The PDK used here is ASAP7 with modified .lib files: the timing, capacitance and power values were changed, while the .lef, .gds and wire RC files are unchanged. All results below are for the modified .lib, and differ from what the original PDK gives.

===== src/rtl/i2c_target_regfile.sv =====
// rtl/i2c_target_regfile.sv - oversampled I2C target with auto-incrementing byte register bank
// Local register port shares the bank; an I2C commit wins a same-cycle, same-register local write.
module i2c_target_regfile #(
  parameter int         DEPTH     = 16,
  parameter logic [7:0] RESET_VAL = 8'h00,
  localparam int        PTR_W     = $clog2(DEPTH)
) (
  input  logic             clk,
  input  logic             rst,
  input  logic [6:0]       my_addr,
  input  logic             scl_i,
  input  logic             sda_i,
  output logic             sda_oe,
  input  logic [PTR_W-1:0] loc_addr,
  input  logic             loc_we,
  input  logic [7:0]       loc_wdata,
  output logic [7:0]       loc_rdata,
  output logic             wr_stb,
  output logic [PTR_W-1:0] wr_addr,
  output logic             busy
);

  typedef enum logic [3:0] {
    IDLE, ADDR, ADDR_ACK, PTR, PTR_ACK, WDATA, WDATA_ACK, RDATA, RDATA_ACK, WAIT
  } state_e;

  state_e           state_q;
  logic [2:0]       scl_q, sda_q;
  logic [2:0]       bit_cnt_q;
  logic             last_q;
  logic             rw_q;
  logic [7:0]       shift_q, tx_q;
  logic [PTR_W-1:0] ptr_q;
  logic             sda_oe_q, busy_q, wr_stb_q;
  logic [PTR_W-1:0] wr_addr_q;
  logic [7:0]       loc_rdata_q;
  logic [7:0]       regs_q [DEPTH];

  // [0]/[1] form the synchroniser, [2] is the edge-detect history
  logic scl_rise, scl_fall, sda_rise, sda_fall, start_det, stop_det;
  assign scl_rise  = scl_q[1] & ~scl_q[2];
  assign scl_fall  = ~scl_q[1] & scl_q[2];
  assign sda_rise  = sda_q[1] & ~sda_q[2];
  assign sda_fall  = ~sda_q[1] & sda_q[2];
  assign start_det = sda_fall & scl_q[1];
  assign stop_det  = sda_rise & scl_q[1];

  assign sda_oe    = sda_oe_q;
  assign busy      = busy_q;
  assign wr_stb    = wr_stb_q;
  assign wr_addr   = wr_addr_q;
  assign loc_rdata = loc_rdata_q;

  always_ff @(posedge clk) begin
    if (rst) begin
      scl_q       <= 3'b111;
      sda_q       <= 3'b111;
      state_q     <= IDLE;
      bit_cnt_q   <= 3'd7;
      last_q      <= 1'b0;
      rw_q        <= 1'b0;
      shift_q     <= 8'h00;
      tx_q        <= 8'h00;
      ptr_q       <= '0;
      sda_oe_q    <= 1'b0;
      busy_q      <= 1'b0;
      wr_stb_q    <= 1'b0;
      wr_addr_q   <= '0;
      loc_rdata_q <= 8'h00;
      for (int i = 0; i < DEPTH; i++) regs_q[i] <= RESET_VAL;
    end else begin
      scl_q       <= {scl_q[1:0], scl_i};
      sda_q       <= {sda_q[1:0], sda_i};
      wr_stb_q    <= 1'b0;
      loc_rdata_q <= regs_q[loc_addr];
      if (loc_we) regs_q[loc_addr] <= loc_wdata;

      if (start_det) begin
        state_q   <= ADDR;
        bit_cnt_q <= 3'd7;
        last_q    <= 1'b0;
        sda_oe_q  <= 1'b0;
      end else if (stop_det) begin
        state_q  <= IDLE;
        sda_oe_q <= 1'b0;
        busy_q   <= 1'b0;
      end else begin
        // The falling edge of START itself arrives with last_q clear and is ignored
        if (scl_rise) begin
          shift_q   <= {shift_q[6:0], sda_q[1]};
          bit_cnt_q <= bit_cnt_q - 3'd1;
          if (bit_cnt_q == 3'd0) last_q <= 1'b1;
        end
        if (scl_fall) begin
          case (state_q)
            ADDR: if (last_q) begin
              last_q <= 1'b0;
              if (shift_q[7:1] == my_addr) begin
                sda_oe_q <= 1'b1;
                busy_q   <= 1'b1;
                rw_q     <= shift_q[0];
                state_q  <= ADDR_ACK;
              end else begin
                state_q <= WAIT;
              end
            end
            ADDR_ACK: begin
              bit_cnt_q <= 3'd7;
              last_q    <= 1'b0;
              if (rw_q) begin
                tx_q     <= regs_q[ptr_q];
                sda_oe_q <= ~regs_q[ptr_q][7];
                state_q  <= RDATA;
              end else begin
                sda_oe_q <= 1'b0;
                state_q  <= PTR;
              end
            end
            PTR: if (last_q) begin
              last_q   <= 1'b0;
              ptr_q    <= shift_q[PTR_W-1:0];
              sda_oe_q <= 1'b1;
              state_q  <= PTR_ACK;
            end
            PTR_ACK, WDATA_ACK: begin
              bit_cnt_q <= 3'd7;
              last_q    <= 1'b0;
              sda_oe_q  <= 1'b0;
              state_q   <= WDATA;
            end
            WDATA: if (last_q) begin
              last_q        <= 1'b0;
              regs_q[ptr_q] <= shift_q;
              wr_stb_q      <= 1'b1;
              wr_addr_q     <= ptr_q;
              ptr_q         <= ptr_q + 1'b1;
              sda_oe_q      <= 1'b1;
              state_q       <= WDATA_ACK;
            end
            RDATA: begin
              if (last_q) begin
                last_q   <= 1'b0;
                sda_oe_q <= 1'b0;
                ptr_q    <= ptr_q + 1'b1;
                state_q  <= RDATA_ACK;
              end else begin
                sda_oe_q <= ~tx_q[bit_cnt_q];
              end
            end
            RDATA_ACK: begin
              bit_cnt_q <= 3'd7;
              last_q    <= 1'b0;
              if (!shift_q[0]) begin
                tx_q     <= regs_q[ptr_q];
                sda_oe_q <= ~regs_q[ptr_q][7];
                state_q  <= RDATA;
              end else begin
                state_q <= WAIT;
              end
            end
            default: ;
          endcase
        end
      end
    end
  end

endmodule

===== config.mk =====
export PLATFORM = asap7
export DESIGN_NAME = i2c_target_regfile
export DESIGN_NICKNAME = d
export VERILOG_FILES = /design/src/rtl/i2c_target_regfile.sv
export SDC_FILE = /design/constraint.sdc
export NUM_CORES = 1
export LEC_CHECK = 0
export CAP_MARGIN = 25
export CELL_PAD_IN_SITES_DETAIL_PLACEMENT = 0
export CELL_PAD_IN_SITES_GLOBAL_PLACEMENT = 1
export CORE_ASPECT_RATIO = 1.2
export CORE_MARGIN = 3
export CORE_UTILIZATION = 54
export CORNER = TC
export CTS_BUF_LIST = BUFx16f_ASAP7_75t_R
export CTS_CLUSTER_SIZE = 24
export DETAILED_ROUTE_END_ITERATION = 7
export DONT_BUFFER_PORTS = 1
export PLACE_DENSITY = 0.95
export SLEW_MARGIN = 20
export SYNTH_ARGS = -nofsm -noshare
export SYNTH_HDL_FRONTEND = slang
export SYNTH_SLANG_ARGS = --single-unit
export TC_NLDM_LIB_FILES = /design/modified/asap7sc7p5t_AO_RVT_TT_nldm_211120.lib /design/modified/asap7sc7p5t_INVBUF_RVT_TT_nldm_220122.lib /design/modified/asap7sc7p5t_OA_RVT_TT_nldm_211120.lib /design/modified/asap7sc7p5t_SIMPLE_RVT_TT_nldm_211120.lib /design/modified/asap7sc7p5t_SEQ_RVT_TT_nldm_220123.lib

===== constraint.sdc =====
# times in ps, capacitances in fF
create_clock -name clk -period 380 [get_ports clk]
set_input_delay 19 -clock clk [delete_from_list [all_inputs] [get_ports clk]]
set_output_delay 19 -clock clk [all_outputs]
set_load 0.5 [all_outputs]

===== asap7_excerpts/config.mk =====
# Some lines of asap7/config.mk
# The design's config.mk overrides what is set with ?=.
export DONT_USE_CELLS          = *x1p*_ASAP7* *xp*_ASAP7*
export DONT_USE_CELLS          += SDF* ICG*
export IO_PLACER_H             ?= M4
export IO_PLACER_V             ?= M5
export PLACE_DENSITY ?= 0.60
export MIN_ROUTING_LAYER       ?= M2
export MIN_CLK_ROUTING_LAYER   ?= M4
export MAX_ROUTING_LAYER       ?= M7

===== asap7_excerpts/tech.lef =====
# Some lines of asap7/lef/asap7_tech_1x_201209.lef
LAYER M2
  TYPE ROUTING ;
  DIRECTION HORIZONTAL ;
  WIDTH 0.018 ;
  PITCH 0.045 0.036 ;
END M2
LAYER M3
  TYPE ROUTING ;
  DIRECTION VERTICAL ;
  PITCH 0.036 ;
  WIDTH 0.018 ;
END M3
LAYER M4
  TYPE ROUTING ;
  DIRECTION HORIZONTAL ;
  PITCH 0.048 ;
  WIDTH 0.024 ;
END M4
LAYER M5
  TYPE ROUTING ;
  DIRECTION VERTICAL ;
  PITCH 0.048 ;
  WIDTH 0.024 ;
END M5
LAYER M6
  TYPE ROUTING ;
  DIRECTION HORIZONTAL ;
  PITCH 0.064 ;
  WIDTH 0.032 ;
END M6
LAYER M7
  TYPE ROUTING ;
  DIRECTION VERTICAL ;
  PITCH 0.064 ;
  WIDTH 0.032 ;
  TYPE ROUTING ;
  DIRECTION VERTICAL ;
END M7
# Some lines of asap7/lef/asap7sc7p5t_28_R_1x_220121a.lef
SITE asap7sc7p5t
  CLASS CORE ;
  SIZE 0.054 BY 0.270 ;
END asap7sc7p5t

===== asap7_excerpts/setRC.tcl =====
# Some lines of asap7/setRC.tcl
# kohm/um and fF/um, for estimates until the routed wires are extracted.
set_layer_rc -layer M2 -resistance 4.62311E-02 -capacitance 1.84542E-01
set_layer_rc -layer M3 -resistance 3.63251E-02 -capacitance 1.53955E-01
set_layer_rc -layer M4 -resistance 2.03083E-02 -capacitance 1.89434E-01
set_layer_rc -layer M5 -resistance 1.93005E-02 -capacitance 1.71593E-01
set_layer_rc -layer M6 -resistance 1.18619E-02 -capacitance 1.76146E-01
set_layer_rc -layer M7 -resistance 1.25311E-02 -capacitance 1.47030E-01
set_wire_rc -signal -resistance 3.23151E-02 -capacitance 1.73323E-01
set_wire_rc -clock -resistance 5.13971E-02 -capacitance 1.44549E-01

===== asap7_excerpts/modified/cells.lib =====
/* modified .lib: these are not the original PDK's values */
/* An excerpt, not the whole library; the values are the modified ones that the flow read. It holds,
   for a selection of cell families, the type with the most instances after synthesis of the first
   run. Some cells of the worst setup path after synthesis of the first run are included. Some of
   that path's arcs have their delay table, with only the index points near the path's slews and
   loads. Of an arc's conditions, only those that set its delay on the path are kept. The other
   tables are samples, cut to their first index points. Units and nominal conditions, the same in
   each file, are given once. Everything else is left out. */
/* /design/modified/asap7sc7p5t_AO_RVT_TT_nldm_211120.lib (modified) */
library (asap7sc7p5t_AO_RVT_TT_nldm_211120) {
  delay_model : table_lookup;
  capacitive_load_unit (1,ff);
  leakage_power_unit : "1pW";
  time_unit : "1ps";
  voltage_unit : "1V";
  input_threshold_pct_fall : 50;
  input_threshold_pct_rise : 50;
  nom_voltage : 0.7;
  output_threshold_pct_fall : 50;
  output_threshold_pct_rise : 50;
  slew_lower_threshold_pct_fall : 10;
  slew_lower_threshold_pct_rise : 10;
  slew_upper_threshold_pct_fall : 90;
  slew_upper_threshold_pct_rise : 90;
  lu_table_template (delay_template_7x7_x1) {
    variable_1 : input_net_transition;
    variable_2 : total_output_net_capacitance;
  }
  cell (AO21x1_ASAP7_75t_R) {
    area : 0.08748;
    leakage_power () {
      value : 269.359;
    }
    pin (Y) {
      direction : output;
      function : "(A1 * A2) + (B)";
    }
    pin (A1) {
      direction : input;
      capacitance : 0.644989;
    }
    pin (A2) {
      direction : input;
      capacitance : 0.661223;
    }
    pin (B) {
      direction : input;
      capacitance : 0.662055;
    }
  }
  cell (AOI21x1_ASAP7_75t_R) {
    area : 0.11664;
    pin (Y) {
      direction : output;
      function : "(!A1 * !B) + (!A2 * !B)";
      timing () {
        related_pin : "B";
        timing_sense : negative_unate;
        timing_type : combinational;
        when : "(A1 * !A2)";
        cell_rise (delay_template_7x7_x1) {
          index_1 ("10, 20");
          index_2 ("0.36, 0.72");
          values ( \
            "6.90415, 7.87525", \
            "8.76166, 9.97" \
          );
        }
      }
    }
    pin (A1) {
      direction : input;
      capacitance : 1.29052;
    }
    pin (A2) {
      direction : input;
      capacitance : 1.11742;
    }
    pin (B) {
      direction : input;
      capacitance : 1.31587;
    }
  }
}
/* /design/modified/asap7sc7p5t_INVBUF_RVT_TT_nldm_220122.lib (modified) */
library (asap7sc7p5t_INVBUF_RVT_TT_nldm_211120) {
  lu_table_template (delay_template_7x7_x1) {
    variable_1 : input_net_transition;
    variable_2 : total_output_net_capacitance;
  }
  cell (BUFx2_ASAP7_75t_R) {
    area : 0.0729;
    leakage_power () {
      value : 158.254;
    }
    pin (Y) {
      direction : output;
      function : "A";
      timing () {
        related_pin : "A";
        timing_sense : positive_unate;
        timing_type : combinational;
        cell_fall (delay_template_7x7_x1) {
          index_1 ("10, 20");
          index_2 ("5.76, 11.52");
          values ( \
            "15.0987, 20.2284", \
            "16.9682, 22.152" \
          );
        }
      }
    }
    pin (A) {
      direction : input;
      capacitance : 0.534279;
    }
  }
  cell (INVx1_ASAP7_75t_R) {
    area : 0.04374;
    leakage_power () {
      value : 115.107;
    }
    pin (Y) {
      direction : output;
      function : "!A";
      timing () {
        related_pin : "A";
        timing_sense : negative_unate;
        timing_type : combinational;
        cell_fall (delay_template_7x7_x1) {
          index_1 ("20, 40, 80");
          index_2 ("0.72, 1.44, 2.88, 5.76");
          values ( \
            "6.77109, 8.96078, 12.3291, 18.557", \
            "8.89023, 11.9411, 16.4707, 23.4828", \
            "11.6295, 15.891, 22.2417, 31.5855" \
          );
        }
      }
    }
    pin (A) {
      direction : input;
      capacitance : 0.60133;
    }
  }
}
/* /design/modified/asap7sc7p5t_OA_RVT_TT_nldm_211120.lib (modified) */
library (asap7sc7p5t_OA_RVT_TT_nldm_211120) {
  lu_table_template (delay_template_7x7_x1) {
    variable_1 : input_net_transition;
    variable_2 : total_output_net_capacitance;
  }
  power_lut_template (power_template_7x7_x1) {
    variable_1 : input_transition_time;
    variable_2 : total_output_net_capacitance;
  }
  cell (OA211x2_ASAP7_75t_R) {
    area : 0.11664;
    leakage_power () {
      value : 193.304;
    }
    pin (Y) {
      direction : output;
      function : "(A1 * B * C) + (A2 * B * C)";
      timing () {
        related_pin : "C";
        timing_sense : positive_unate;
        timing_type : combinational;
        when : "(A1 * A2 * B)";
        cell_fall (delay_template_7x7_x1) {
          index_1 ("10, 20, 40");
          index_2 ("1.44, 2.88");
          values ( \
            "39.0344, 43.1537", \
            "42.525, 46.6399", \
            "50.2717, 54.3805" \
          );
        }
      }
      internal_power () {
        related_pin : "C";
        when : "(!A1 * A2 * B)";
        rise_power (power_template_7x7_x1) {
          index_1 ("5, 10");
          index_2 ("1.44, 2.88");
          values ( \
            "0.14961, 0.154524", \
            "0.148043, 0.153068" \
          );
        }
      }
    }
    pin (A1) {
      direction : input;
      capacitance : 0.673567;
    }
    pin (A2) {
      direction : input;
      capacitance : 0.713333;
    }
    pin (B) {
      direction : input;
      capacitance : 0.543461;
    }
    pin (C) {
      direction : input;
      capacitance : 0.558147;
    }
  }
}
/* /design/modified/asap7sc7p5t_SIMPLE_RVT_TT_nldm_211120.lib (modified) */
library (asap7sc7p5t_SIMPLE_RVT_TT_nldm_211120) {
  lu_table_template (delay_template_7x7_x1) {
    variable_1 : input_net_transition;
    variable_2 : total_output_net_capacitance;
  }
  power_lut_template (power_template_7x7_x1) {
    variable_1 : input_transition_time;
    variable_2 : total_output_net_capacitance;
  }
  cell (AND3x1_ASAP7_75t_R) {
    area : 0.08748;
    leakage_power () {
      value : 157.186;
    }
    pin (Y) {
      direction : output;
      function : "(A * B * C)";
      timing () {
        related_pin : "A";
        timing_sense : positive_unate;
        timing_type : combinational;
        cell_rise (delay_template_7x7_x1) {
          index_1 ("5, 10, 20");
          index_2 ("0.72, 1.44, 2.88");
          values ( \
            "19.0558, 22.3465, 27.9742", \
            "20.1831, 23.515, 29.078", \
            "22.6766, 25.9127, 31.5305" \
          );
        }
      }
    }
    pin (A) {
      direction : input;
      capacitance : 0.743091;
    }
    pin (B) {
      direction : input;
      capacitance : 0.696799;
    }
    pin (C) {
      direction : input;
      capacitance : 0.695885;
    }
  }
  cell (NAND2x1_ASAP7_75t_R) {
    area : 0.08748;
    leakage_power () {
      value : 114.957;
    }
    pin (Y) {
      direction : output;
      function : "(!A) + (!B)";
      timing () {
        related_pin : "A";
        timing_sense : negative_unate;
        timing_type : combinational;
        cell_rise (delay_template_7x7_x1) {
          index_1 ("5, 10");
          index_2 ("0.72, 1.44");
          values ( \
            "10.0658, 12.9411", \
            "11.7297, 14.6994" \
          );
        }
      }
    }
    pin (A) {
      direction : input;
      capacitance : 1.30704;
    }
    pin (B) {
      direction : input;
      capacitance : 1.30724;
    }
  }
  cell (NOR2x1_ASAP7_75t_R) {
    area : 0.08748;
    leakage_power () {
      value : 105.04;
    }
    pin (Y) {
      direction : output;
      function : "(!A * !B)";
      timing () {
        related_pin : "A";
        timing_sense : negative_unate;
        timing_type : combinational;
        cell_rise (delay_template_7x7_x1) {
          index_1 ("5, 10, 20");
          index_2 ("0.72, 1.44");
          values ( \
            "7.40693, 9.64603", \
            "8.60691, 10.8637", \
            "10.5121, 13.0233" \
          );
        }
      }
    }
    pin (A) {
      direction : input;
      capacitance : 0.941278;
    }
    pin (B) {
      direction : input;
      capacitance : 0.956149;
    }
  }
  cell (OR3x1_ASAP7_75t_R) {
    area : 0.08748;
    leakage_power () {
      value : 212.391;
    }
    pin (Y) {
      direction : output;
      function : "(A) + (B) + (C)";
      timing () {
        related_pin : "C";
        timing_sense : positive_unate;
        timing_type : combinational;
        cell_fall (delay_template_7x7_x1) {
          index_1 ("10, 20");
          index_2 ("0.72, 1.44, 2.88, 5.76");
          values ( \
            "27.0388, 30.3838, 35.9175, 45.4617", \
            "28.9811, 32.3215, 37.8323, 47.4076" \
          );
        }
      }
      internal_power () {
        related_pin : "C";
        rise_power (power_template_7x7_x1) {
          index_1 ("5, 10, 20");
          index_2 ("0.72, 1.44, 2.88");
          values ( \
            "0.101428, 0.105672, 0.109333", \
            "0.0976886, 0.101853, 0.106179", \
            "0.0937962, 0.0970528, 0.100612" \
          );
        }
      }
    }
    pin (A) {
      direction : input;
      capacitance : 0.68615;
    }
    pin (B) {
      direction : input;
      capacitance : 0.641552;
    }
    pin (C) {
      direction : input;
      capacitance : 0.641884;
    }
  }
  cell (XOR2x2_ASAP7_75t_R) {
    area : 0.16038;
    leakage_power () {
      value : 454.66;
    }
    pin (Y) {
      direction : output;
      function : "(A * !B) + (!A * B)";
      timing () {
        related_pin : "A";
        timing_sense : positive_unate;
        timing_type : combinational;
        when : "!B";
        cell_rise (delay_template_7x7_x1) {
          index_1 ("5, 10");
          index_2 ("1.44, 2.88, 5.76");
          values ( \
            "16.5741, 19.385, 24.2024", \
            "17.442, 20.251, 25.0683" \
          );
        }
      }
    }
    pin (A) {
      direction : input;
      capacitance : 1.29838;
    }
    pin (B) {
      direction : input;
      capacitance : 1.37056;
    }
  }
}
/* /design/modified/asap7sc7p5t_SEQ_RVT_TT_nldm_220123.lib (modified) */
library (asap7sc7p5t_SEQ_RVT_TT_nldm_220123) {
  lu_table_template (delay_template_7x7) {
    variable_1 : input_net_transition;
    variable_2 : total_output_net_capacitance;
  }
  power_lut_template (passive_power_template_7x1) {
    variable_1 : input_transition_time;
  }
  cell (DFFHQNx1_ASAP7_75t_R) {
    area : 0.2916;
    leakage_power () {
      value : 307.848;
    }
    pin (QN) {
      direction : output;
      function : "IQN";
      timing () {
        related_pin : "CLK";
        timing_sense : non_unate;
        timing_type : rising_edge;
        cell_rise (delay_template_7x7) {
          index_1 ("5, 10");
          index_2 ("1.44, 2.88, 5.76");
          values ( \
            "42.9596, 49.5468, 60.5921", \
            "44.3965, 50.9851, 62.0289" \
          );
        }
      }
    }
    pin (CLK) {
      direction : input;
      capacitance : 0.507968;
      internal_power () {
        when : "(!D * !QN)";
        fall_power (passive_power_template_7x1) {
          index_1 ("5, 10, 20");
          values ( \
            "0.539407, 0.536181, 0.530636" \
          );
        }
      }
    }
    pin (D) {
      direction : input;
      capacitance : 0.59794;
    }
    ff (IQN,IQNN) {
      clocked_on : "CLK";
      next_state : "!D";
    }
  }
}

The following results are with the modified .lib, not the original.
# The excerpt's cells in the synthesized netlist of the first run
# synth_cell_usage
lib_cell	count	area_um2
OA211x2	213	24.844
DFFHQNx1	182	53.071
OR3x1	175	15.309
NAND2x1	172	15.047
BUFx2	136	9.914
INVx1	134	5.861
AND3x1	104	9.098
AO21x1	101	8.835
AOI21x1	83	9.681
NOR2x1	73	6.386
XOR2x2	7	1.123
other types (26)	165	17.904
total	1545	177.074

# Worst setup path after synthesis of the first run, arc by arc
# OpenSTA, ideal clock, no wires.
# synth_path_start
path_type	reg2reg
launch_clock_arrival_ps	0.0
# synth_path_arcs
lib_cell	arc	edges	in_slew_ps	fanout	load_fF	arc_delay_ps	t_out_ps
DFFHQNx1	CLK -> QN	rise -> rise	0.0	6	4.56	54.6	54.6
INVx1	A -> Y	rise -> fall	42.3	4	2.50	15.6	70.1
OR3x1	C -> Y	fall -> fall	17.5	4	2.46	35.7	105.9
OR5x1	D -> Y	fall -> fall	21.9	1	0.53	43.7	149.6
BUFx2	A -> Y	fall -> fall	13.7	8	6.20	16.2	165.8
OR2x2	A -> Y	fall -> fall	13.3	8	4.29	29.5	195.3
OA211x2	C -> Y	fall -> fall	19.4	1	1.31	41.9	237.2
AOI21x1	B -> Y	fall -> rise	15.3	1	0.60	8.6	245.8
# synth_capture
arrival_time_ps	245.8
required_time_ps	363.0
setup_slack_ps	117.1

The following results are with the modified .lib, not the original.
==> results.py, run 1 <==
metrics = {
    "worst_setup_path": {
        "critPathBufInv": 2,
        "timing_worst_setup_path_type": "flop to flop",
        "max_fo_critical_path": 12,
        "worst_ep_arrival_time_ps": 336,
        "required_ps": 398,
        "worst_path_max_delay_cell": "OR5x1_ASAP7_75t_R",
        "family_of_cells_with_the_greatest_summed_delay_on_the_critical_path": "simple AND/OR/NAND/NOR gates",
        "cpPeakStageDelay_ps": 77,
        "crit_path_start_kind": "flop",
        "setup_slack_of_the_worst_register_to_register_path_ps": 62,
        "crit_path_cell_trace": "BUFx3, INVx1, OR4x1, OR5x1, OR2x2, OA211x2, AOI21x1",
        "cp-end-kind": "flop",
    },
    "sta": {
        "final-max-slew-violation-count": 0,
        "worst_pin_slew_ps": 253,
        "holdWs_ps": 11.9,
        "final_worst_path_period_need_ps": 318,
        "final-setup-viol-count": 0,
        "grt_setup_unrepaired": "false",
        "totalNegativeSetupSlack_ps": 0,
        "min_period_over_period_pct": 83.6,
        "clock.fmax_mhz": 3150,
        "total_count_of_hold_check_failures_in_the_final_report": 0,
        "maxSlewHeadroom_pct": 21.0,
        "clock_skew_ps": 5.68,
    },
    "final_layout": {
        "finish.net_count": 1484,
        "synthToLayoutAreaGrowth_pct": 3.75,
        "layout-drive-gt1-share_pct": 28.4,
        "final_cell_mix": "OA211x2_ASAP7_75t_R (213), DFFHQNx1_ASAP7_75t_R (180), OR3x1_ASAP7_75t_R (175), NAND2x1_ASAP7_75t_R (172), INVx1_ASAP7_75t_R (133)",
        "ff_latch_area_um2": 53.1,
        "fillerInstances": 1650,
        "multi_input_comb_area_um2": 108,
        "ant_cells": 0,
        "final_common_cell": "OA211x2_ASAP7_75t_R",
    },
    "floorplanning": {
        "fp-row-count": 72,
        "die_y_um": 25.8,
        "design.core.area_um2": 320,
        "floorplan.io_pins": 39,
        "design.die.area_um2": 582,
        "start_util_pct": 55.3,
        "horizontal_die_dimension_um": 22.5,
    },
    "detailed_routing": {
        "route.detailed.vias_per_inst": 8.95,
        "routedWlPerCell_um": 3.00,
        "drt_iter0_markers": 592,
        "wl_mm": 4.84,
        "firstDrtPassIters": 4,
        "drt_drc_violations_left": 0,
        "m4_length_um": 644,
        "detail_route.wirelength.m2_mm": 1.48,
        "drt.antenna.violating_nets": 0,
        "route.vias.total": 14500,
        "highest_layer": "M6",
        "detailroute.wirelength.m3_mm": 2.56,
    },
    "synth": {
        "synthCells": 1545,
        "syn_area_um2": 177,
        "ys_ff_latch": 182,
        "synth.distinct_cells": 37,
        "synth_largest_area_cell": "DFFHQNx1_ASAP7_75t_R",
        "avgSynthCellArea_um2": 0.115,
        "synth_top_cells_by_area": "DFFHQNx1_ASAP7_75t_R (30%), OA211x2_ASAP7_75t_R (14%), OR3x1_ASAP7_75t_R (8.6%)",
        "syn-num-nets": 1569,
        "seq_area_frac_synth_pct": 30.0,
        "synthDominantCellAreaShare_pct": 30.0,
        "synth-warning-count": 1,
    },
    "global_routing": {
        "grt_pass1_vias": 12400,
        "global_route.overflow_total": 0,
        "global_route_wire_length_before_repair_mm": 7.11,
        "grt_start_max_net_pins": 127,
        "grtUsageTotal_pct": 9.61,
    },
    "cts": {
        "cts.sinks": 182,
        "cts-buffers-inserted": 17,
        "clock_tree.htree_level_count": 4,
        "postCtsSetupRepairBufs": 0,
        "cts_resized": 0,
        "cts.path.max_buffers": 2,
        "clk-insertion-delay-late_ps": 35,
        "number_of_buffers_inserted_by_hold_repair_at_cts": 4,
        "clockRootBuffer": "BUFx16f_ASAP7_75t_R",
        "cts_tree": "built",
        "clock_input_transition_at_the_sequential_cells_of_the_worst_setup_and_hold_paths_ps": 8,
    },
    "pwr": {
        "leakagePower_nw": 288,
        "power_per_cell_area_nw_per_um2": 7900,
        "power.ir.vdd_worst_mv": 5.81,
    },
    "min_path": {
        "holdCritPathClass": "input port to flop",
    },
    "placement": {
        "gp_routability_congestion": 0.610,
        "port_buffers": 0,
        "dp.final_hpwl_mm": 3.29,
    },
    "run_status": {
        "run_status": "complete, no violations",
    },
    "run": {
        "max_cap_viol_count": 0,
    },
}
[logic make-up after synthesis]
family	after synthesis	share of synthesized area, %
DFF	182	30.0
buffers and inverters	276	9.30
and+or+nand+nor	604	30.4
AOI/OAI and AO/OA	473	29.4
xor gates and xnor gates	10	0.906
[per-stage QoR]
stage          total power, mW  cells  worst slack [ps]  util [%]  area, µm²
2_1_floorplan            0.687   1545               117         -        177
3_3_place_gp             0.675   1581              67.8      54.3        174
3_5_place_dp             0.676   1581              65.7      54.3        174
4_1_cts                   1.45   1617              63.8      57.4        184
5_1_grt                   1.47   1617              51.1      57.4        184
6_report                  1.45   1617              62.3      57.4        184
[area by class of cell]
class,count,area share (%)
timing repair buffer,35,1.76
clock buffer,20,3.49
multi-input combinational,1087,58.5
tap,144,2.29
sequential,182,28.9
clock inverter,12,1.68
inverter,137,3.34
[final timing paths]
path / depth (start not counted) / endpoint / from
worst max register to register: 7 / regs_q[12][6]$_DFFE_PP_ / state_q[1]$_SDFFE_PP0P_
worst min register to register: 1 / sda_q[1]$_SDFF_PP1_ / sda_q[0]$_SDFF_PP1_
worst min-delay path: 3 / sda_q[0]$_SDFF_PP1_ / sda_i
worst max-delay path: 7 / regs_q[12][6]$_DFFE_PP_ / state_q[1]$_SDFFE_PP0P_
[power by group]
part	leakage (nW)	internal [mW]	total, mW	switching [mW]
clock	16.3	0.491	0.782	0.290
combinational	218	0.0405	0.107	0.0662
sequential	53.7	0.554	0.562	0.00801
total	288	1.09	1.45	0.364
[Yosys cell counts (all sizes together)]
master	instances
AO21	101
OAI21	1
OAI22	2
OR5	5
OA31	1
OA21	55
OA211	213
AND4	13
AND2	35
AO32	1
OA33	9
AND5	3
BUF	139
NAND2	176
INV	137
AOI211	2
AO221	2
XNOR2	3
AOI221	1
OR3	175
DFFHQN	182
AO22	2
OR4	5
AOI21	83
AND3	105
OR2	14
NOR2	73
XOR2	7
[per-layer routing]
layer | GRT usage, % | vias up
M5 | 2.41 | 2
M2 | 19.7 | 7821
M6 | 0 | 0
M1 | - | 5268
M7 | 0 | -
M3 | 21.1 | 1256
M4 | 2.97 | 130
[worst min-delay path: stages]
cell and delay (ps):
BUFx2_ASAP7_75t_R 8, OR2x2_ASAP7_75t_R 19, BUFx2_ASAP7_75t_R 9
[sequential cells by signal, summed over array words and instances (netlist names), named ones only]
name / cells
regs_q: 128
loc_rdata: 8
shift_q: 8
tx_q: 8
ptr_q: 4
state_q: 4
wr_addr: 4
bit_cnt_q: 3
scl_q: 3
sda_q: 3
busy: 1
last_q: 1
rw_q: 1
sda_oe: 1
wr_stb: 1
Power figures use the tool's default switching activity.
==> run 2, diff against run 1 <==
--- a/config.mk
+++ b/config.mk
@@ -5,18 +5,19 @@
 export SDC_FILE = /design/constraint.sdc
 export NUM_CORES = 1
 export LEC_CHECK = 0
+export ABC_AREA = 1
 export CAP_MARGIN = 25
 export CELL_PAD_IN_SITES_DETAIL_PLACEMENT = 0
 export CELL_PAD_IN_SITES_GLOBAL_PLACEMENT = 1
 export CORE_ASPECT_RATIO = 1.2
 export CORE_MARGIN = 3
-export CORE_UTILIZATION = 54
+export CORE_UTILIZATION = 51
 export CORNER = TC
 export CTS_BUF_LIST = BUFx16f_ASAP7_75t_R
 export CTS_CLUSTER_SIZE = 24
 export DETAILED_ROUTE_END_ITERATION = 7
 export DONT_BUFFER_PORTS = 1
-export PLACE_DENSITY = 0.95
+export PLACE_DENSITY = 0.92
 export SLEW_MARGIN = 20
 export SYNTH_ARGS = -nofsm -noshare
 export SYNTH_HDL_FRONTEND = slang
==> constraint.sdc (replaced) <==
# times in ps, capacitances in fF
create_clock -name clk -period 305 [get_ports clk]
set_input_delay 15.25 -clock clk [delete_from_list [all_inputs] [get_ports clk]]
set_output_delay 15.25 -clock clk [all_outputs]
set_load 0.5 [all_outputs]
The following results are with the modified .lib, not the original.
==> run 2 against run 1 <==
  * Clock skew increased by 2.0 ps
  * Fmax grew 22%
  * Die area up 15%
  * Critical path depth stayed put
  * Cell area rose by 14%
  * Via count up 2.9%
  * Largest power group unchanged
  * Hold slack worse by 11 ps
  * Non-clock buffer count grew 29
==> results.py, run 2 <==
metrics = {
    "floorplanning": {
        "floorplan.io_pins": 39,
        "design.die.area_um2": 672,
        "start_util_pct": 52.4,
        "design.core.area_um2": 386,
        "horizontal_die_dimension_um": 24.2,
        "fp-row-count": 79,
        "die_y_um": 27.8,
    },
    "detailed_routing": {
        "m4_length_um": 779,
        "wl_mm": 5.23,
        "detail_route.wirelength.m2_mm": 1.63,
        "routedWlPerCell_um": 2.83,
        "route.vias.total": 14900,
        "drt.antenna.violating_nets": 0,
        "drt_drc_violations_left": 0,
        "detailroute.wirelength.m3_mm": 2.68,
        "route.detailed.vias_per_inst": 8.06,
        "firstDrtPassIters": 4,
        "drt_iter0_markers": 338,
    },
    "pwr": {
        "power_per_cell_area_nw_per_um2": 8850,
        "power.total_mw": 1.85,
        "power.ir.vdd_worst_mv": 6.04,
        "leakagePower_nw": 306,
    },
    "synth": {
        "avgSynthCellArea_um2": 0.117,
        "synth-warning-count": 1,
        "syn-num-nets": 1744,
        "syn_area_um2": 202,
        "synth_largest_area_cell": "DFFHQNx1_ASAP7_75t_R",
        "synth.distinct_cells": 37,
        "synthDominantCellAreaShare_pct": 26.3,
        "share_of_the_synthesized_area_in_compound_gates_ao_oa_aoi_oai_pct": 35.0,
        "ys_dominant_reg_cell": "DFFHQNx1_ASAP7_75t_R",
        "synth_commonest_cells": "INVx1_ASAP7_75t_R (293), NOR2x1_ASAP7_75t_R (217), DFFHQNx1_ASAP7_75t_R (182)",
        "synth_top_cells_by_area": "DFFHQNx1_ASAP7_75t_R (26%), NOR2x1_ASAP7_75t_R (9.4%), AOI21x1_ASAP7_75t_R (9.2%)",
        "ys_ff_latch": 182,
        "postSynth.asyncResetShare_pct": 0,
        "synth_simple_gate_area_share_pct": 25.5,
        "seq_area_frac_synth_pct": 26.3,
        "synth_comb_area_leader": "compound AO/OA/AOI/OAI gates",
        "synth_fa_ha_area_share_pct": 0,
        "synth.most_common_cell": "INVx1_ASAP7_75t_R",
        "synth-xor-area-share_pct": 0.715,
        "synthCells": 1720,
    },
    "worst_setup_path": {
        "family_of_cells_with_the_greatest_summed_delay_on_the_critical_path": "simple AND/OR/NAND/NOR gates",
        "timing_worst_setup_path_type": "flop to flop",
        "worst_path_max_delay_cell": "DFFHQNx1_ASAP7_75t_R",
        "critPathBufInv": 1,
        "timing.critical_path.mode_cell": "NOR2x2_ASAP7_75t_R",
        "crit_path_cell_trace": "NOR2x2, NAND2x2, NOR2x2, BUFx3, AND3x4, AND2x2, NOR3x1",
        "worst_ep_arrival_time_ps": 277,
        "crit_path_start_kind": "flop",
        "rr_startpoint": "state_q[0]$_SDFFE_PP0P_",
        "cp-end-kind": "flop",
        "setup_slack_of_the_worst_register_to_register_path_ps": 44,
        "critical_path.reg2reg.endpoint": "regs_q[14][6]$_DFFE_PP_",
        "max_fo_critical_path": 24,
        "required_ps": 321,
        "r2r.worst_path.cells": 7,
        "cpPeakStageDelay_ps": 60,
    },
    "cts": {
        "cts-buffers-inserted": 17,
        "cts_tree": "built",
        "cts.path.max_buffers": 2,
        "clockRootBuffer": "BUFx16f_ASAP7_75t_R",
        "clock_input_transition_at_the_sequential_cells_of_the_worst_setup_and_hold_paths_ps": 9,
        "cts.sinks": 182,
        "clock_tree.htree_level_count": 4,
        "cts_resized": 0,
        "clk-insertion-delay-late_ps": 36,
    },
    "min_path": {
        "min_to": "regs_q[0][5]$_DFFE_PP_",
        "min_from": "loc_wdata[5]",
        "hold_depth": 4,
        "holdCritPathClass": "input port to flop",
    },
    "sta": {
        "min_period_over_period_pct": 85.7,
        "clock.fmax_mhz": 3830,
        "worst_pin_slew_ps": 141,
        "grt_setup_unrepaired": "false",
        "total_count_of_hold_check_failures_in_the_final_report": 0,
        "final_worst_path_period_need_ps": 261,
        "final-setup-viol-count": 0,
        "final-max-slew-violation-count": 0,
        "totalNegativeSetupSlack_ps": 0,
        "clock_skew_ps": 7.66,
        "maxSlewHeadroom_pct": 55.8,
    },
    "run_status": {
        "run_status": "complete, no violations",
    },
    "final_layout": {
        "synthToLayoutAreaGrowth_pct": 3.37,
        "largest_reg_flops": 128,
        "finish.net_count": 1701,
        "regMostFlops": "regs_q",
        "final_common_cell": "INVx1_ASAP7_75t_R",
        "ant_cells": 0,
        "final_cell_mix": "INVx1_ASAP7_75t_R (293), NOR2x1_ASAP7_75t_R (217), DFFHQNx1_ASAP7_75t_R (181), AOI21x1_ASAP7_75t_R (159), AO21x1_ASAP7_75t_R (124)",
        "layout-drive-gt1-share_pct": 18.0,
    },
    "global_routing": {
        "grtUsageTotal_pct": 9.21,
        "grt_start_max_net_pins": 61,
        "grt_pass1_vias": 13000,
        "global_route_wire_length_before_repair_mm": 7.70,
        "global_route.overflow_total": 0,
    },
    "placement": {
        "port_buffers": 0,
        "gp_routability_congestion": 0.618,
        "dp.final_hpwl_mm": 3.46,
    },
    "run": {
        "max_cap_viol_count": 0,
    },
}
run 2: final cells by class:
type	instances	area (µm²)
Fill cell	1943	177
Multi-Input combinational cell	1099	124
Sequential cell	182	53.1
Inverter	313	14.2
Clock buffer	19	6.09
Timing Repair Buffer	64	5.51
Tap cell	158	4.61
Clock inverter	13	1.57
run 2: worst max-delay path by stage:
stage	startpoint	end	slack (ps)	cells after the start
after floorplan	state_q[0]$_SDFFE_PP0P_	last_q$_SDFFE_PP0N_	90	7
after global placement	state_q[3]$_SDFFE_PP0P_	regs_q[12][6]$_DFFE_PP_	57	8
after detailed placement	state_q[0]$_SDFFE_PP0P_	regs_q[4][0]$_DFFE_PP_	54	8
after CTS	state_q[0]$_SDFFE_PP0P_	regs_q[12][1]$_DFFE_PP_	51	7
after global routing	state_q[0]$_SDFFE_PP0P_	regs_q[4][5]$_DFFE_PP_	39	8
final	state_q[0]$_SDFFE_PP0P_	regs_q[14][6]$_DFFE_PP_	44	7
run 2: repair_timing:
action / in CTS / in global routing
setup endpoints to repair: 0 / 0
hold buffers: 22 / 0
endpoints found under the hold margin: 97 / 0
setup buffers: 0 / 0
run 2: metrics by stage:
| step | hold WS [ps] | std cells | area (µm²) | setup slack [ps] | utilization [%] |
|---|---|---|---|---|---|
| final | 0.977 | 1848 | 209 | 43.7 | 54.1 |
| after detailed placement | 15.8 | 1794 | 200 | 53.6 | 51.7 |
| after global placement | 15.7 | 1794 | 200 | 57.3 | 51.7 |
| after CTS | 0.0239 | 1848 | 209 | 51.1 | 54.1 |
| after global routing | 0.663 | 1848 | 209 | 39.0 | 54.1 |
| after floorplan | 15.2 | 1720 | 202 | 90.0 | - |
run 2: cell families after synthesis:
kind of cell / after synthesis
flops: 182
xor+xnor: 9
compound gates: 579
buf+inv: 439
simple gates: 511
run 2: layer usage:
| metal | track usage (%) | part of all wire (%) | up-vias |
|---|---|---|---|
| M1 | - | - | 5611 |
| M2 | 18.8 | 31 | 8069 |
| M3 | 19.8 | 51 | 1085 |
| M4 | 3.96 | 15 | 122 |
| M5 | 1.91 | 2.5 | 8 |
| M6 | 0 | 0.096 | 0 |
| M7 | 0 | 0 | - |
run 2: worst register-to-register path, delay by kind of cell, from the launching register on:
kind / cells / stage delay, ps
AND/OR/NAND/NOR: 6 / 160
flip-flops: 1 / 60
buffers and inverters: 1 / 21
run 2: power breakdown:
part	internal (mW)	switching, mW	leakage (nW)
clock network	0.574	0.337	14.5
registers	0.701	0.0156	54.4
logic	0.0688	0.152	237
==> run 3, diff against run 2 <==
--- a/config.mk
+++ b/config.mk
@@ -11,13 +11,13 @@
 export CELL_PAD_IN_SITES_GLOBAL_PLACEMENT = 1
 export CORE_ASPECT_RATIO = 1.2
 export CORE_MARGIN = 3
-export CORE_UTILIZATION = 51
+export CORE_UTILIZATION = 52
 export CORNER = TC
-export CTS_BUF_LIST = BUFx16f_ASAP7_75t_R
+export CTS_BUF_LIST = BUFx8_ASAP7_75t_R
 export CTS_CLUSTER_SIZE = 24
 export DETAILED_ROUTE_END_ITERATION = 7
 export DONT_BUFFER_PORTS = 1
-export PLACE_DENSITY = 0.92
+export PLACE_DENSITY = 0.93
 export SLEW_MARGIN = 20
 export SYNTH_ARGS = -nofsm -noshare
 export SYNTH_HDL_FRONTEND = slang
The following results are with the modified .lib, not the original.
==> run 3 against run 2 <==
  * Sequential power fell by 0.7%
  * Largest power group is now sequential cells
  * Routed wire length rose by 1.2%
  * Register-to-register slack got worse by 9 ps
  * Cell count rose by 0.43%
  * Critical path depth rose by 3
  * Cell area fell by 0.98%
==> results.py, run 3 (synthesis gave the netlist of run 2 again) <==
metrics = {
    "run_status": {
        "run_status": "complete, no violations",
    },
    "worst_setup_path": {
        "crit_path_start_kind": "flop",
        "max_fo_critical_path": 19,
        "rr_startpoint": "state_q[1]$_SDFFE_PP0P_",
        "cp-end-kind": "flop",
        "worst_ep_arrival_time_ps": 300,
        "critical_path.reg2reg.endpoint": "regs_q[3][0]$_DFFE_PP_",
        "setup_slack_of_the_worst_register_to_register_path_ps": 35,
        "cpPeakStageDelay_ps": 58,
        "required_ps": 335,
        "crit_path_cell_trace": "INVx4, NOR2x2, NAND2x2, NOR3x1, BUFx6f, BUFx6f, AND3x1, NOR2x1, NOR3x1, INVx1",
        "r2r.worst_path.cells": 10,
        "worst_path_max_delay_cell": "DFFHQNx1_ASAP7_75t_R",
        "timing_worst_setup_path_type": "flop to flop",
    },
    "placement": {
        "dpl-instance-area_um2": 200,
        "dpl.cell_count": 1794,
        "port_buffers": 0,
        "gp_routability_congestion": 0.602,
        "dp.final_hpwl_mm": 3.51,
        "dp_worst_setup_slack_ps": 42.7,
    },
    "final_layout": {
        "finish.instance_area_um2": 207,
        "regMostFlops": "regs_q",
        "ant_cells": 0,
        "final_core_utilization_pct": 54.1,
        "final_cell_mix": "INVx1_ASAP7_75t_R (295), NOR2x1_ASAP7_75t_R (217), DFFHQNx1_ASAP7_75t_R (181), AOI21x1_ASAP7_75t_R (159), AO21x1_ASAP7_75t_R (124)",
        "final_common_cell": "INVx1_ASAP7_75t_R",
        "layout-drive-gt1-share_pct": 18.3,
        "synthToLayoutAreaGrowth_pct": 2.36,
        "finish.net_count": 1709,
        "largest_reg_flops": 128,
        "layoutNonFillerInstCount": 1856,
    },
    "global_routing": {
        "grt_pass1_vias": 13300,
        "global_route.overflow_total": 0,
        "global_route_wire_length_before_repair_mm": 7.75,
        "grt_start_max_net_pins": 61,
        "grtUsageTotal_pct": 9.39,
    },
    "floorplanning": {
        "die_y_um": 27.6,
        "design.die.area_um2": 662,
        "design.core.area_um2": 382,
        "fp-row-count": 79,
        "floorplan.io_pins": 39,
        "start_util_pct": 52.8,
        "horizontal_die_dimension_um": 24.0,
    },
    "sta": {
        "maxSlewHeadroom_pct": 62.9,
        "totalNegativeSetupSlack_ps": 0,
        "clock.fmax_mhz": 3700,
        "final-max-slew-violation-count": 0,
        "total_count_of_hold_check_failures_in_the_final_report": 0,
        "final-setup-viol-count": 0,
        "final.setup.worst_slack_ps": 35.0,
        "worst_pin_slew_ps": 119,
        "clock_skew_ps": 4.45,
        "final_worst_path_period_need_ps": 270,
        "min_period_over_period_pct": 88.5,
        "grt_setup_unrepaired": "false",
    },
    "pwr": {
        "power_per_cell_area_nw_per_um2": 7290,
        "leakagePower_nw": 301,
        "power.ir.vdd_worst_mv": 3.11,
    },
    "detailed_routing": {
        "route.vias.total": 14900,
        "wl_mm": 5.29,
        "routedWlPerCell_um": 2.85,
        "drt_drc_violations_left": 0,
        "firstDrtPassIters": 4,
        "drt.antenna.violating_nets": 0,
        "drt_iter0_markers": 307,
        "route.detailed.vias_per_inst": 8.02,
    },
    "cts": {
        "cts_tree": "built",
        "cts.sinks": 182,
        "clockRootBuffer": "BUFx8_ASAP7_75t_R",
        "clock_tree.htree_level_count": 4,
        "cts.path.max_buffers": 2,
        "cts_resized": 0,
        "clock_input_transition_at_the_sequential_cells_of_the_worst_setup_and_hold_paths_ps": 11,
        "clk-insertion-delay-late_ps": 36,
        "cts-buffers-inserted": 17,
    },
    "min_path": {
        "hold_depth": 3,
        "min_to": "regs_q[11][6]$_DFFE_PP_",
        "holdCritPathClass": "input port to flop",
        "min_from": "loc_wdata[6]",
    },
    "run": {
        "max_cap_viol_count": 0,
    },
}
==> run 3: final cells by class <==
class	instances	area (µm²)
timing repair buffer	72	6.21
clock inverter	15	1.95
sequential	182	53.1
inverter	313	14.2
multi-input combinational	1099	124
clock buffer	17	2.97
fill	1987	176
tap	158	4.61
==> run 3: metrics by stage <==
stage | hold WS [ps] | power (mW)
2_1_floorplan | 15.2 | 0.922
3_3_place_gp | 15.9 | 0.927
3_5_place_dp | 15.7 | 0.929
4_1_cts | 0.220 | 1.51
5_1_grt | 1.78 | 1.54
6_report | 2.81 | 1.51
==> run 3: where the power goes <==
part	switching [mW]	internal, mW
registers	0.0156	0.696
logic	0.156	0.0711
clock network	0.296	0.273
total	0.468	1.04
==> run 3: timing repair <==
action | in CTS | in global routing
hold buffers | 30 | 0
setup buffers | 0 | 0
endpoints found under the hold margin | 107 | 0
==> run 3: worst max-delay path, delay by kind of cell (launching register included) <==
family                 cells  cell delay [ps]
buffers and inverters      4               45
flip-flops                 1               58
AND/OR/NAND/NOR            6              153
==> run 3: how the worst max path moves through the flow <==
stage / start / to / slack (ps) / cells past startpoint
floorplan: state_q[0]$_SDFFE_PP0P_ / last_q$_SDFFE_PP0N_ / 90 / 7
global route: state_q[0]$_SDFFE_PP0P_ / regs_q[5][6]$_DFFE_PP_ / 27 / 8
CTS: state_q[1]$_SDFFE_PP0P_ / regs_q[3][0]$_DFFE_PP_ / 40 / 10
detailed placement: state_q[1]$_SDFFE_PP0P_ / regs_q[3][0]$_DFFE_PP_ / 43 / 10
global placement: state_q[1]$_SDFFE_PP0P_ / regs_q[3][0]$_DFFE_PP_ / 47 / 10
finish: state_q[1]$_SDFFE_PP0P_ / regs_q[3][0]$_DFFE_PP_ / 35 / 10
==> run 3: metal layers <==
layer / track usage (%) / share of wire [%] / wire length [µm]
M2: 18.8 / 31 / 1630
M3: 20.6 / 52 / 2750
M4: 3.48 / 14 / 753
M5: 2.39 / 2.9 / 154
M6: 0 / 0 / 0
M7: 0 / 0 / 0
